**src/rtl/tpu_pkg.sv**
```systemverilog
// tpu_pkg: shared state type, default sizes and counter sizing
// for the N x N systolic tile feeder.
package tpu_pkg;

  typedef enum logic [2:0] {
    ST_IDLE,
    ST_FEED,
    ST_SETTLE,
    ST_DRAIN,
    ST_CLEAR
  } feeder_state_t;

  localparam int TPU_N    = 2;
  localparam int TPU_DW   = 8;
  localparam int TPU_ACCW = 12;
  localparam int TPU_OUTW = 8;

  function automatic int cnt_width(input int n, input int settle);
    int m;
    m = 2 * n - 1;
    if (settle > m) m = settle;
    if (n * n > m) m = n * n;
    return (m < 2) ? 1 : $clog2(m);
  endfunction

endpackage

```
**src/rtl/mmu_feeder_nxn_sat_narrow.sv**
```systemverilog
// sat_narrow: signed accumulator to host-width narrowing.
// MMU_FEEDER_SAT_EN selects saturation; otherwise plain wrap.
module sat_narrow #(
  parameter int IW = 12,
  parameter int OW = 8
) (
  input  logic signed [IW-1:0] value,
  output logic        [OW-1:0] narrowed
);

`ifdef MMU_FEEDER_SAT_EN
  localparam logic signed [IW-1:0] MAXV =
    {{(IW-OW+1){1'b0}}, {(OW-1){1'b1}}};
  localparam logic signed [IW-1:0] MINV =
    {{(IW-OW+1){1'b1}}, {(OW-1){1'b0}}};

  always_comb begin
    narrowed = value[OW-1:0];
    if (value > MAXV)
      narrowed = {1'b0, {(OW-1){1'b1}}};
    else if (value < MINV)
      narrowed = {1'b1, {(OW-1){1'b0}}};
  end
`else
  logic unused_hi;
  assign unused_hi = ^value[IW-1:OW];
  assign narrowed  = value[OW-1:0];
`endif

endmodule

```
**src/rtl/mmu_feeder_nxn.sv**
```systemverilog
// mmu_feeder_nxn: skewed tile feed into an N x N array, then drain.
// Define MMU_FEEDER_SAT_EN for saturating output narrowing.
module mmu_feeder_nxn
  import tpu_pkg::*;
#(
  parameter int N      = TPU_N,
  parameter int DW     = TPU_DW,
  parameter int ACCW   = TPU_ACCW,
  parameter int OUTW   = TPU_OUTW,
  parameter int SETTLE = N
) (
  input  logic              clk,
  input  logic              rst,
  input  logic              start,
  input  logic              transpose,
  input  logic [N*N*DW-1:0] weight_flat,
  input  logic [N*N*DW-1:0] input_flat,
  input  logic [N*N*ACCW-1:0] c_flat,
  output logic [N*DW-1:0]   a_data,
  output logic [N*DW-1:0]   b_data,
  output logic              clear,
  output logic              busy,
  output logic              out_valid,
  input  logic              out_ready,
  output logic [OUTW-1:0]   out_data,
  output logic              out_last
);

  localparam int CW = cnt_width(N, SETTLE);
  localparam logic [CW-1:0] T_LAST = CW'(2 * N - 2);
  localparam logic [CW-1:0] S_LAST = CW'(SETTLE - 1);
  localparam logic [CW-1:0] K_LAST = CW'(N * N - 1);

  feeder_state_t state;
  logic [CW-1:0] t;
  logic [CW-1:0] s;
  logic [CW-1:0] k;
  logic [N*N*DW-1:0] w_q;
  logic [N*N*DW-1:0] x_q;
  logic tr_q;

  logic [N*N*DW-1:0] w_src;
  logic [N*N*DW-1:0] x_src;
  logic tr_src;
  logic [N*DW-1:0] a_nxt;
  logic [N*DW-1:0] b_nxt;
  int step;
  int d;

  logic [CW-1:0] k_nxt;
  logic signed [ACCW-1:0] c_sel;
  logic [OUTW-1:0] c_nar;

  assign busy = (state != ST_IDLE);

  // Step 0 is built from the live inputs so it lands on the
  // same edge that captures the tiles.
  always_comb begin
    w_src  = (state == ST_IDLE) ? weight_flat : w_q;
    x_src  = (state == ST_IDLE) ? input_flat : x_q;
    tr_src = (state == ST_IDLE) ? transpose : tr_q;
    step   = (state == ST_IDLE) ? 0 : int'(t) + 1;
    a_nxt  = '0;
    b_nxt  = '0;
    d      = 0;
    for (int i = 0; i < N; i++) begin
      d = step - i;
      if (d >= 0 && d < N) begin
        a_nxt[i*DW +: DW] = w_src[(i*N+d)*DW +: DW];
        if (tr_src)
          b_nxt[i*DW +: DW] = x_src[(i*N+d)*DW +: DW];
        else
          b_nxt[i*DW +: DW] = x_src[(d*N+i)*DW +: DW];
      end
    end
  end

  always_comb begin
    k_nxt = '0;
    if (state == ST_DRAIN && k != K_LAST)
      k_nxt = k + CW'(1);
    c_sel = c_flat[int'(k_nxt)*ACCW +: ACCW];
  end

  sat_narrow #(
    .IW(ACCW),
    .OW(OUTW)
  ) u_narrow (
    .value   (c_sel),
    .narrowed(c_nar)
  );

  always_ff @(posedge clk) begin
    if (rst) begin
      state     <= ST_IDLE;
      t         <= '0;
      s         <= '0;
      k         <= '0;
      w_q       <= '0;
      x_q       <= '0;
      tr_q      <= 1'b0;
      a_data    <= '0;
      b_data    <= '0;
      clear     <= 1'b0;
      out_valid <= 1'b0;
      out_data  <= '0;
      out_last  <= 1'b0;
    end else begin
      clear <= 1'b0;
      unique case (state)
        ST_IDLE: begin
          if (start) begin
            w_q    <= weight_flat;
            x_q    <= input_flat;
            tr_q   <= transpose;
            t      <= '0;
            a_data <= a_nxt;
            b_data <= b_nxt;
            state  <= ST_FEED;
          end
        end
        ST_FEED: begin
          a_data <= a_nxt;
          b_data <= b_nxt;
          if (t == T_LAST) begin
            s     <= '0;
            state <= ST_SETTLE;
          end else begin
            t <= t + CW'(1);
          end
        end
        ST_SETTLE: begin
          if (s == S_LAST) begin
            k         <= '0;
            out_data  <= c_nar;
            out_valid <= 1'b1;
            out_last  <= (k_nxt == K_LAST);
            state     <= ST_DRAIN;
          end else begin
            s <= s + CW'(1);
          end
        end
        ST_DRAIN: begin
          if (out_ready) begin
            if (k == K_LAST) begin
              out_valid <= 1'b0;
              out_last  <= 1'b0;
              clear     <= 1'b1;
              state     <= ST_CLEAR;
            end else begin
              k        <= k_nxt;
              out_data <= c_nar;
              out_last <= (k_nxt == K_LAST);
            end
          end
        end
        ST_CLEAR: state <= ST_IDLE;
        default:  state <= ST_IDLE;
      endcase
    end
  end

endmodule

```
**config.mk**
```make
export PLATFORM = ihp-sg13g2
export DESIGN_NAME = mmu_feeder_nxn
export DESIGN_NICKNAME = d
export VERILOG_FILES = /design/src/rtl/tpu_pkg.sv /design/src/rtl/mmu_feeder_nxn_sat_narrow.sv /design/src/rtl/mmu_feeder_nxn.sv
export SDC_FILE = /design/constraint.sdc
export NUM_CORES = 1
export LEC_CHECK = 0
export BUFFER_PORTS_ARGS = -buffer_cell sg13g2_buf_2
export CAP_MARGIN = 20
export CORE_ASPECT_RATIO = 0.8
export CORE_UTILIZATION = 35
export DETAILED_ROUTE_END_ITERATION = 6
export MAX_ROUTING_LAYER = Metal4
export PLACE_DENSITY_LB_ADDON = 0.1
export SLEW_MARGIN = 20
export SYNTH_ARGS = -nofsm -noshare
export SYNTH_HDL_FRONTEND = slang
export SYNTH_SLANG_ARGS = --single-unit
```
**constraint.sdc**
```tcl
create_clock -name clk -period 1.15 [get_ports clk]
set_clock_uncertainty 0.1 [all_clocks]
set_input_delay 0.1725 -clock clk [delete_from_list [all_inputs] [get_ports clk]]
set_output_delay 0.1725 -clock clk [all_outputs]
set_load 0.01 [all_outputs]
```
# Word level (Yosys, flattened, before mapping)
# Index checks and enable logic that the tools add are counted.
[totals]
memories = 0
latchBits = 0
romBits = 0
elab_cells = 111
output_inout_bits = 44
inputBits = 117
regBits = 117
ramBits = 0
[classes]
div_mod_pow = 0
shifts = 7
n_reduce_logical = 17
n_mul = 1
eq_ne = 16
n_mux = 44
bitwise = 2
addsub = 7
magnitude_cmp = 4
[op_table]
columns = ["op", "count"]
rows = [
  ["$shiftx 32x8->8", 3],
  ["$mux 8", 9],
  ["$mux 32", 2],
  ["$pmux 16 s2", 2],
  ["$shiftx 32x7->8", 2],
  ["$shiftx 48x7->8", 1],
  ["$mux 16", 2],
  ["$shiftx 32x9->8", 1],
  ["$mux 3", 6],
  ["$mux 2", 8],
  ["$ne 2x2->1 const B", 8],
  ["$pmux 8 s2", 1],
  ["$pmux 2 s2", 3],
  ["$pmux 3 s4", 1],
  ["$reduce_and 3->1", 3],
  ["$mux 1", 8],
  ["$reduce_and 4->1", 2],
  ["$add 2x1->2 const B", 3],
  ["$add 5x2->6 const B", 1],
  ["$eq 2x2->1 const B", 3],
  ["$eq 3x2->1 const B", 2],
  ["$reduce_bool 2->1", 3],
  ["$add 3x4->5 const A", 1],
  ["$reduce_and 5->1", 1],
  ["17 further kinds", 22],
]

# Longest topological paths before layout
# Gate-level depths: netlist of run 1.
[depth]
depth_word = 9
ltp_mapped = 9
mapped_depth_nobuf = 5

# By module
# Synthesis of run 1 repeated with hierarchy kept, for this count alone.
[unflattened]
cells_unflattened = 569
hier_area_um2 = 9751.7
[modules_own_cells]
columns = ["module", "instances", "cells_each", "seq_area_each_um2", "area_each_um2"]
rows = [
  ["mmu_feeder_nxn", 1, 561, 4947.9, 9693.6],
  ["sat_narrow", 1, 8, 0.0, 58.1],
]

# Worst setup path after synthesis of run 1
# OpenSTA, ideal clock, no wires.
[synth_path]
path_kind = "register to register"
start = "reg state[2]"
end = "reg b_data[1]"
setup_slack_ps = -23
n_path_buf = 2
synth_period_minus_slack_ps = 1173
path_stages_with_launch = 7
required_time_ps = 912
setup_time_ps = 138
t_arrival_ps = 935
cell_sequence = "dfrbpq_1 > buf_16 > nor3_2 > buf_4 > mux2_1 > mux2_1 > a221oi_1"
[synth_via]
elab_chain_len = 7
elab_cells_between_ends = 17
cone_classes = "2 x order compare; 2 x eq/ne; 2 x shift; 7 x mux; 4 x reduce/logical"
[synth_rtl]
columns = ["item", "line", "source"]
rows = [
  ["start, declared", "mmu_feeder_nxn.sv:34", "feeder_state_t state;"],
  ["start signal, assigned", "mmu_feeder_nxn.sv:95", "state <= ST_IDLE;"],
  ["start signal, assigned", "mmu_feeder_nxn.sv:119", "state <= ST_FEED;"],
  ["start signal, assigned", "mmu_feeder_nxn.sv:127", "state <= ST_SETTLE;"],
  ["$logic_not 3->1", "--", ""],
  ["$mux 32 / $mux 3 (equally long branches)", "mmu_feeder_nxn.sv:60, mmu_feeder_nxn.sv:62", ""],
  ["$shiftx 32x8->8, or another cell as far along", "mmu_feeder_nxn.sv:73", "b_nxt[i*DW +: DW] = x_src[(d*N+i)*DW +: DW];"],
  ["$mux 8 / $logic_and 1x1->1 (equally long branches)", "mmu_feeder_nxn.sv:70, mmu_feeder_nxn.sv:68", ""],
  ["$mux 8", "mmu_feeder_nxn.sv:68", "if (d >= 0 && d < N) begin"],
  ["$mux 16", "mmu_feeder_nxn.sv:112", "if (start) begin"],
  ["$pmux 16 s2", "mmu_feeder_nxn.sv:110", "unique case (state)"],
  ["end signal, assigned", "mmu_feeder_nxn.sv:118", "b_data <= b_nxt;"],
  ["end signal, assigned", "mmu_feeder_nxn.sv:124", "b_data <= b_nxt;"],
  ["end, declared", "mmu_feeder_nxn.sv:20", "output logic [N*DW-1:0] b_data,"],
]
# Several ways; a longest one is shown, not always the timed one. The select of a mux whose other input is x is not followed.
# A chain may end at the register's enable or synchronous reset.

# Final worst setup path of run 1
[layout_path]
start = "reg state[2]"
end = "reg a_data[3]"
[layout_via]
elab_chain_len = 7
elab_cells_between_ends = 14
cone_classes = "2 x order compare; 2 x eq/ne; 1 x shift; 5 x mux; 4 x reduce/logical"
[layout_rtl]
columns = ["item", "line", "source"]
rows = [
  ["parallel branches: the longest is 7 deep, another holds $mux 32", "--", ""],
  ["end signal, assigned", "mmu_feeder_nxn.sv:117", "a_data <= a_nxt;"],
  ["end signal, assigned", "mmu_feeder_nxn.sv:123", "a_data <= a_nxt;"],
  ["end, declared", "mmu_feeder_nxn.sv:19", "output logic [N*DW-1:0] a_data,"],
]
# Parallel ways; which one is timed is not known. The select of a mux whose other input is x is not followed.

==> results of run 1 <==
-- logic make-up (layout without fill, tap and decap cells) --
logic type / count (synthesis) / after routing / synth area share
AOI/OAI and AO/OA: 141 / 141 / 0.1391
buffers and inverters: 89 / 394 / 0.08837
DFF: 107 / 107 / 0.5065
muxes: 47 / 47 / 0.08241
other: 1 / 107 / 0.0007013
and+or+nand+nor: 230 / 230 / 0.1829
-- power groups by stage --
stage / registers (mW) / logic [mW] / clock network [mW]
2_1_floorplan: 5.36 / 0.547 / 0
3_3_place_gp: 5.37 / 0.888 / 0
3_5_place_dp: 5.38 / 0.902 / 0
4_1_cts: 5.33 / 1.08 / 3.25
5_1_grt: 5.34 / 1.44 / 3.38
6_report: 5.33 / 1.33 / 3.17
-- state kept, by name (all words and copies together), names as in the netlist --
signal     flops
a_data        16
b_data        16
clear          1
k              2
out_data       8
out_last       1
out_valid      1
s              2
state          3
t              2
tr_q           1
w_q           27
x_q           27
-- worst min path at each step --
stage                     slack (ps)     endpoint
after CTS                          1    b_data[7]
after detailed placement         190       x_q[2]
after global placement           180       w_q[2]
final                             20  out_data[5]
after floorplan                  170       x_q[1]
after global routing              20  out_data[2]
-- layout by cell type (no fill, tap or decap), drive strengths merged, types with 15 or more instances in the layout --
cell	Yosys	final
buf	56	290
nand2	127	127
tiehi	1	107
dfrbpq	107	107
a21oi	83	83
dlygate4sd3	0	66
mux2	47	47
inv	33	38
a22oi	24	24
nor2	24	24
a221oi	21	21
nand3	16	16
nor3	15	15
-- cell type report --
| class | count | area [um2] | area share |
|---|---|---|---|
| Multi-Input combinational cell | 418 | 4723 | 0.2938 |
| Timing Repair Buffer | 339 | 4358 | 0.2711 |
| Clock buffer | 17 | 749.3 | 0.04661 |
| Inverter | 33 | 194.1 | 0.01208 |
| Tie cell | 107 | 776.6 | 0.04831 |
| Clock inverter | 5 | 27.22 | 0.001693 |
| Sequential cell | 107 | 5247 | 0.3264 |
-- critical path, delay by kind of cell, from the launching register on --
| family | cells | cell delay, ps |
|---|---|---|
| AOI/OAI and AO/OA | 1 | 200 |
| buffers and inverters | 4 | 350 |
| DFF | 1 | 190 |
| and+or+nand+nor | 3 | 240 |
-- repair_timing --
action | 4_1_cts | 5_1_grt
pin swaps | 10 | 105
hold endpoints to repair | 67 | 1
resized for setup | 23 | 179
endpoints found under the setup margin | 58 | 99
setup buffers | 7 | 16
hold buffers | 65 | 1
-- per-layer routing --
layer | track usage | vias up | wire (um) | part of all wire
Metal1 | - | 2896 | - | -
Metal2 | 0.1870 | 2414 | 14320 | 0.56
Metal3 | 0.1210 | 61 | 10920 | 0.43
Metal4 | 0 | 0 | 319 | 0.012
Metal5 | - | - | 0 | 0
-- cell usage after synthesis, types with 2 or more instances --
cell        n  area share
nor3_2      2      0.0032
o21ai_1    12       0.011
buf_4      12       0.017
nand3_1    16       0.014
dfrbpq_1  107        0.51
a221oi_1   21       0.029
nor3_1     13       0.011
nor2_2      3      0.0032
inv_1      31       0.016
nand3b_1    5      0.0061
nor2_1     21       0.015
nand2_1   126       0.088
buf_8      10       0.023
nand2b_1   10      0.0088
nand4_1     5      0.0053
and2_1      2      0.0018
mux2_1     47       0.082
and3_1      5      0.0061
buf_1      19       0.013
buf_2      14       0.012
nor2b_1    10      0.0088
or2_1      10      0.0088
a22oi_1    24       0.025
a21oi_1    83       0.073
-- per-stage QoR --
step | util | hold WS (ps) | setup WS (ps) | area (um2)
floorplan | - | 173.2 | 5.390 | 11130
global placement | 0.4406 | 184.9 | -39.67 | 12760
detailed placement | 0.4406 | 187.9 | -112.9 | 12760
CTS | 0.5103 | 1.399 | -44.99 | 14780
global route | 0.5551 | 15.66 | -110.6 | 16080
finish | 0.5551 | 22.23 | -57.72 | 16080
==> flow_summary.ini, run 1 <==
[grt]
grt_pass1_vias = 5627
grt_pass1_wl_um = 37350
grt.overflow.total = 0
antenna_found_initial = 0
grt_max_degree = 17
grt_use_total = 0.1042

[power]
power_switching_mw = 1.721
p_per_area_mw_per_mm2 = 611.8
leakage_nw = 937.6
swShare = 0.1750
combPwrFrac = 0.135
seqPwrFrac = 0.542
clockPowerShare = 0.323
power.total_mw = 9.835
intPower_mw = 8.113
vdd_ir_drop_max_mv = 8.760

[critical_path]
arrival_ps = 1280
worst-path-max-fanout = 6
reg2reg_depth = 8
criticalPathCategory = flop to flop
cp_slowest_cell = a221oi_1
rr_startpoint = state[2]
crit_required_ps = 1230
crit_chain = buf_8 -> buf_1 -> nor2_2 -> buf_2 -> nand2_2 -> buf_8 -> a221oi_1 -> nor3_1
rrSetupSlack_ps = -60
max_stage_delay_ps = 200
critPathLaunch = state[2]
cp-start-kind = flop
cp_common_cell = buf_8
reg2reg_to = a_data[3]
crit_end = a_data[3]
setup.worst_path.end_class = flop

[floorplan]
die_h_um = 188.8
dieArea_mm2 = 0.04291
taps = 0
coreArea_mm2 = 0.02896
rows = 40
pin_count = 161
die_w_um = 227.3
initial_core_util = 0.3574

[final_layout]
n_antenna_cell = 0
fin_cells = 1026
fillers = 1581
drive_gt1_frac = 0.3509
area_growth_pct = 55.33
final_nets = 1140

[drt]
drt_iter0_drc = 172
drt-pass1-iter-count = 4
route.vias.total = 5371
wire_per_inst_um = 24.91
ant_nets = 0
vias_per_cell = 5.235
drc = 0
routed_wl_um = 25560

[sta]
setup_ws_ps = -57.72
tns_ps = -181.5
worst_pin_slew_ps = 214.1
finalHoldViolCount = 0
final-setup-viol-count = 9
relSlewSlack = 0.9146
slew_viol_final = 0
period_share = 1.050
max_freq_ghz = 0.8280
fin_crit_ps = 1208
grt_setup_unrepaired = yes
drv_fanout = 1

[clocking]
clock_tree.buffer_depth = 2
root_buffer = buf_8
clk-insertion-delay-late_ps = 300
cts_tree = done
cts_sinks = 107
htreeDepth = 4
path_clk_slew_ps = 30
numCtsBuffers = 17

[min_path]
hold_class = primary input to flop
min-delay-start = c_flat[5]
hold_depth = 3

[yosys]
synth_cells = 615
yosysUniqueCellTypes = 31
ys_seq_area_frac = 0.5065
avgSynthCellArea_um2 = 16.83
yosys_most_used_dff = dfrbpq_1
ys_seq_elements = 107
synth_warnings = 1
synth_area_mm2 = 0.01035

[placed_design]
post-place-cells = 917
portBuffers = 144
gp_congestion = 0.6487
hpwl_um = 19680

[run]
drv_cap = 0

[outcome]
violations = max-fanout violations, negative setup slack
status = finished with violations
Power figures use the tool's default switching activity.
==> run 2: changes to the inputs <==
CORE_ASPECT_RATIO = 0.5   (was 0.8)
==> flow_summary.ini, run 2 (same netlist as run 1, synthesis figures left out) <==
[run]
drv_cap = 0

[critical_path]
crit_chain = buf_8 -> buf_16 -> nand2b_1 -> o21ai_1 -> nand2_2 -> buf_8 -> a221oi_1
crit_required_ps = 1210
cp_slowest_cell = dfrbpq_2
cp_common_cell = buf_8
worst-path-max-fanout = 6
criticalPathCategory = flop to flop
cp_top_family = compound AO/OA/AOI/OAI gates
setup.worst_path.end_class = flop
rrSetupSlack_ps = -50
cp-start-kind = flop
path_buf_inv = 3
max_stage_delay_ps = 200
rr_startpoint = state[0]
critPathLaunch = state[0]
arrival_ps = 1250

[power]
seqPwrFrac = 0.535
intPower_mw = 8.222
power.total_mw = 9.966
leakage_nw = 907.3
swShare = 0.1749
vdd_ir_drop_max_mv = 8.693
p_per_area_mw_per_mm2 = 623.3
power_switching_mw = 1.743
combPwrFrac = 0.133
clockPowerShare = 0.333

[final_layout]
reg_top3 = w_q (27), x_q (27)
final_cell_mix = buf_2, tiehi, dfrbpq_1, nand2_1, dlygate4sd3_1
area_growth_pct = 54.49
final_nets = 1134
drive_gt1_frac = 0.3204
n_antenna_cell = 0
layout_commonest_cell = buf_2

[sta]
slew_viol_final = 0
grt_setup_unrepaired = yes
finalHoldViolCount = 0
fin_crit_ps = 1196
period_share = 1.040
drv_fanout = 1
tns_ps = -997.4
worst_pin_slew_ps = 236.2
setup_ws_ps = -45.75
final-setup-viol-count = 62
relSlewSlack = 0.9058
max_freq_ghz = 0.8363

[grt]
grt.overflow.total = 0
grt_use_total = 0.1022
grt_pass1_vias = 5793
antenna_found_initial = 0
grt_pass1_wl_um = 37480
grt_max_degree = 17

[floorplan]
taps = 0
dieArea_mm2 = 0.04356
die_w_um = 278.2
die_h_um = 156.6
rows = 31
pin_count = 161
initial_core_util = 0.3636
coreArea_mm2 = 0.02846

[drt]
ant_nets = 0
drt_iter0_drc = 195
wire_per_inst_um = 23.71
routed_wl_um = 24420
drc = 0
vias_per_cell = 5.173
route.vias.total = 5328
drt-pass1-iter-count = 4

[clocking]
htreeDepth = 4
clk-insertion-delay-late_ps = 300
cts_sinks = 107
clock_tree.buffer_depth = 2
numCtsBuffers = 17
cts_tree = done
root_buffer = buf_8
path_clk_slew_ps = 30

[outcome]
status = finished with violations
violations = max-fanout violations, negative setup slack

[placed_design]
hpwl_um = 18670
portBuffers = 144
gp_congestion = 0.5946

[min_path]
hold_class = primary input to flop
min-delay-start = weight_flat[0]
run 2: changes by cell type in the layout (fill, tap and decap cells not counted), moves of 11 or more:
cell     change
a21oi_1     +18
a21oi_2     -18
buf_2       +11
buf_8       -15
nand2_1     +11
nand2_2     -11
run 2: stage by stage:
step / util / hold WS (ps) / instances / cell area (um2) / worst slack [ps]
after global placement: 0.4480 / 182.1 / 914 / 12750 / -51.65
after CTS: 0.5404 / 5.698 / 1028 / 15380 / -69.02
after detailed placement: 0.4485 / 188.1 / 916 / 12760 / -178.9
after floorplan: - / 173.2 / 721 / 11130 / 5.390
after global routing: 0.5618 / 11.26 / 1030 / 15990 / -133.7
final: 0.5618 / 19.58 / 1030 / 15990 / -45.75
run 2: area by class of cell:
type                    count  area [um2]
clock buffers              27       821.9
clock inverters             5       27.22
fillers                  1565       12470
inverters                  33       194.1
multi-input cells         418        4572
flip-flops and latches    107        5245
tie cells                 107       776.6
repair buffers            333        4351
run 2: metal layers:
layer | global-route usage | wire length, um | up-vias
Metal1 | - | - | 2899
Metal2 | 0.1900 | 14020 | 2382
Metal3 | 0.1132 | 10120 | 47
Metal4 | 0 | 274 | 0
Metal5 | - | 0 | -
run 2: worst paths after layout:
path,end,cells after the start
worst min-delay path,a_data[0],3
worst min register to register,x_q[1],2
worst max-delay path,out_data[1],7
worst max register to register,out_data[1],7
run 2: what timing repair did:
| item | CTS | global route |
|---|---|---|
| endpoints found under the setup margin | 82 | 106 |
| pin swaps | 48 | 50 |
| resized for setup | 82 | 81 |
| gates cloned | 0 | 0 |
| hold endpoints to repair | 67 | 1 |
| hold buffers | 66 | 1 |
| setup buffers | 15 | 4 |
run 2: worst min-delay path, cell delays in order:
cell	delay, ps
buf_2	60
a221oi_1	110
nor3_1	40
run 2: power by group through the flow:
stage | sequential [mW] | combinational, mW | clock (mW)
after detailed placement | 5.37 | 0.894 | 0
final | 5.33 | 1.32 | 3.32
after global placement | 5.37 | 0.884 | 0
after floorplan | 5.36 | 0.547 | 0
after global routing | 5.34 | 1.43 | 3.55
after CTS | 5.33 | 1.18 | 3.41
==> run 3: changes to the inputs <==
CTS_BUF_LIST = sg13g2_buf_4 sg13g2_buf_8 sg13g2_buf_16   (was not set)
==> flow_summary.ini, run 3 (same netlist as run 1, synthesis figures left out) <==
[outcome]
status = finished with violations
violations = max-fanout violations, negative setup slack

[final_layout]
layout_commonest_cell = buf_2
final_cell_mix = buf_2, tiehi, dfrbpq_1, nand2_1, dlygate4sd3_1
regArea_mm2 = 0.005245
area_growth_pct = 55.17
n_antenna_cell = 0
fin_area_mm2 = 0.01606
fin_cells = 1031
final_util = 0.5643
final_nets = 1135
drive_gt1_frac = 0.3540
fillers = 1550
multiInputGateArea_mm2 = 0.004732
reg_top3 = w_q (27), x_q (27)

[drt]
vias_per_cell = 5.190
drt_iter0_drc = 205
route.vias.total = 5351
routed_wl_um = 24760
ant_nets = 0
wire_per_inst_um = 24.01
drt-pass1-iter-count = 4
drc = 0

[clocking]
cts_tree = done
cts_sinks = 107
root_buffer = buf_8
numCtsBuffers = 17
path_clk_slew_ps = 30
clock_tree.buffer_depth = 2
clk-insertion-delay-late_ps = 300
htreeDepth = 4

[power]
clockPowerShare = 0.330
leakage_nw = 904.3
vdd_ir_drop_max_mv = 8.355
swShare = 0.1800
power.total_mw = 9.924
power_switching_mw = 1.786
p_per_area_mw_per_mm2 = 618.0
combPwrFrac = 0.134
seqPwrFrac = 0.537
intPower_mw = 8.137

[floorplan]
initial_core_util = 0.3636
die_h_um = 156.6
die_w_um = 278.2
pin_count = 161
rows = 31
coreArea_mm2 = 0.02846
dieArea_mm2 = 0.04356
taps = 0

[critical_path]
cp-start-kind = flop
worst-path-stages = 5
path_buf_inv = 4
worst-path-max-fanout = 3
rrSetupSlack_ps = -40
crit_chain = nor3_2 -> buf_8 -> inv_8 -> buf_16 -> buf_16
arrival_ps = 920
rr_startpoint = state[0]
reg2reg_to = b_data[6]
setup.worst_path.end_class = output port
cp_top_family = buffers and inverters
crit_required_ps = 880
cp_slowest_cell = dfrbpq_2
crit_end = busy
critPathLaunch = state[0]
cp_common_cell = buf_16
criticalPathCategory = flop to output port
reg2reg_depth = 7
max_stage_delay_ps = 190

[sta]
fin_crit_ps = 1194
setup_ws_ps = -44.39
final-setup-viol-count = 41
grt_setup_unrepaired = yes
tns_ps = -725.1
finalHoldViolCount = 0
relSlewSlack = 0.9069
drv_fanout = 1
worst_pin_slew_ps = 233.3
max_freq_ghz = 0.8372
period_share = 1.039
slew_viol_final = 0

[grt]
antenna_found_initial = 0
grt_max_degree = 17
gr-max-usage-layer = Metal2
grt_pass1_wl_um = 37320
grt.overflow.total = 0
grt_pass1_vias = 5765
grt.metal2_usage = 0.1896
grt.metal4_usage = 0
grtUsagemetal3 = 0.1129
grt_use_total = 0.1020

[min_path]
hold_class = primary input to flop

[placed_design]
portBuffers = 144
placed_area_mm2 = 0.01276
hpwl_um = 18670
post-place-cells = 916
gp_congestion = 0.5946

[run]
drv_cap = 0
==> run 3: through the flow <==
step	hold slack [ps]	worst slack, ps
after CTS	5.212	-69.01
after detailed placement	188.1	-178.9
after global routing	6.927	-122.4
after floorplan	173.2	5.390
after global placement	182.1	-51.65
final	23.22	-44.39
==> run 3: timing repair <==
action / CTS / global route
pin swaps: 44 / 72
gates resized for setup: 76 / 121
hold buffers: 66 / 1
endpoints found under the setup margin: 82 / 106
setup buffers: 15 / 6
endpoints found under the hold margin: 67 / 1
==> run 3: area by class of cell <==
type / count / share of cell area
clock buffer: 17 / 0.04666
inverter: 33 / 0.01209
tie: 107 / 0.04836
sequential: 107 / 0.3266
clock inverter: 15 / 0.005084
timing repair buffer: 334 / 0.2665
multi-input combinational: 418 / 0.2947
==> run 3: routing by layer <==
layer   share of wire  wire length [um]
Metal3           0.41             10210
Metal5              0                 0
Metal4         0.0084               207
Metal2           0.58             14340
==> run 3: how the worst min path moves through the flow <==
stage	end	from	slack (ps)	cells after the start
after detailed placement	x_q[1]	x_q[1]	190	2
after global routing	out_data[3]	c_flat[3]	7	3
after global placement	x_q[1]	x_q[1]	180	2
final	a_data[0]	weight_flat[0]	20	3
after CTS	a_data[5]	weight_flat[5]	5	3
after floorplan	x_q[1]	x_q[1]	170	2
==> run 3: tightest hold or removal path: cells and delay by family <==
family          cells  cell delay (ps)
compound gates      1              120
buf+inv             1               60
simple gates        1               40
==> run 3: power groups by stage <==
| stage | Combinational (mW) | Sequential, mW | Clock [mW] |
|---|---|---|---|
| after floorplan | 0.547 | 5.36 | 0 |
| after global placement | 0.884 | 5.37 | 0 |
| after detailed placement | 0.894 | 5.37 | 0 |
| after CTS | 1.16 | 5.33 | 3.34 |
| after global routing | 1.43 | 5.34 | 3.49 |
| final | 1.33 | 5.33 | 3.27 |
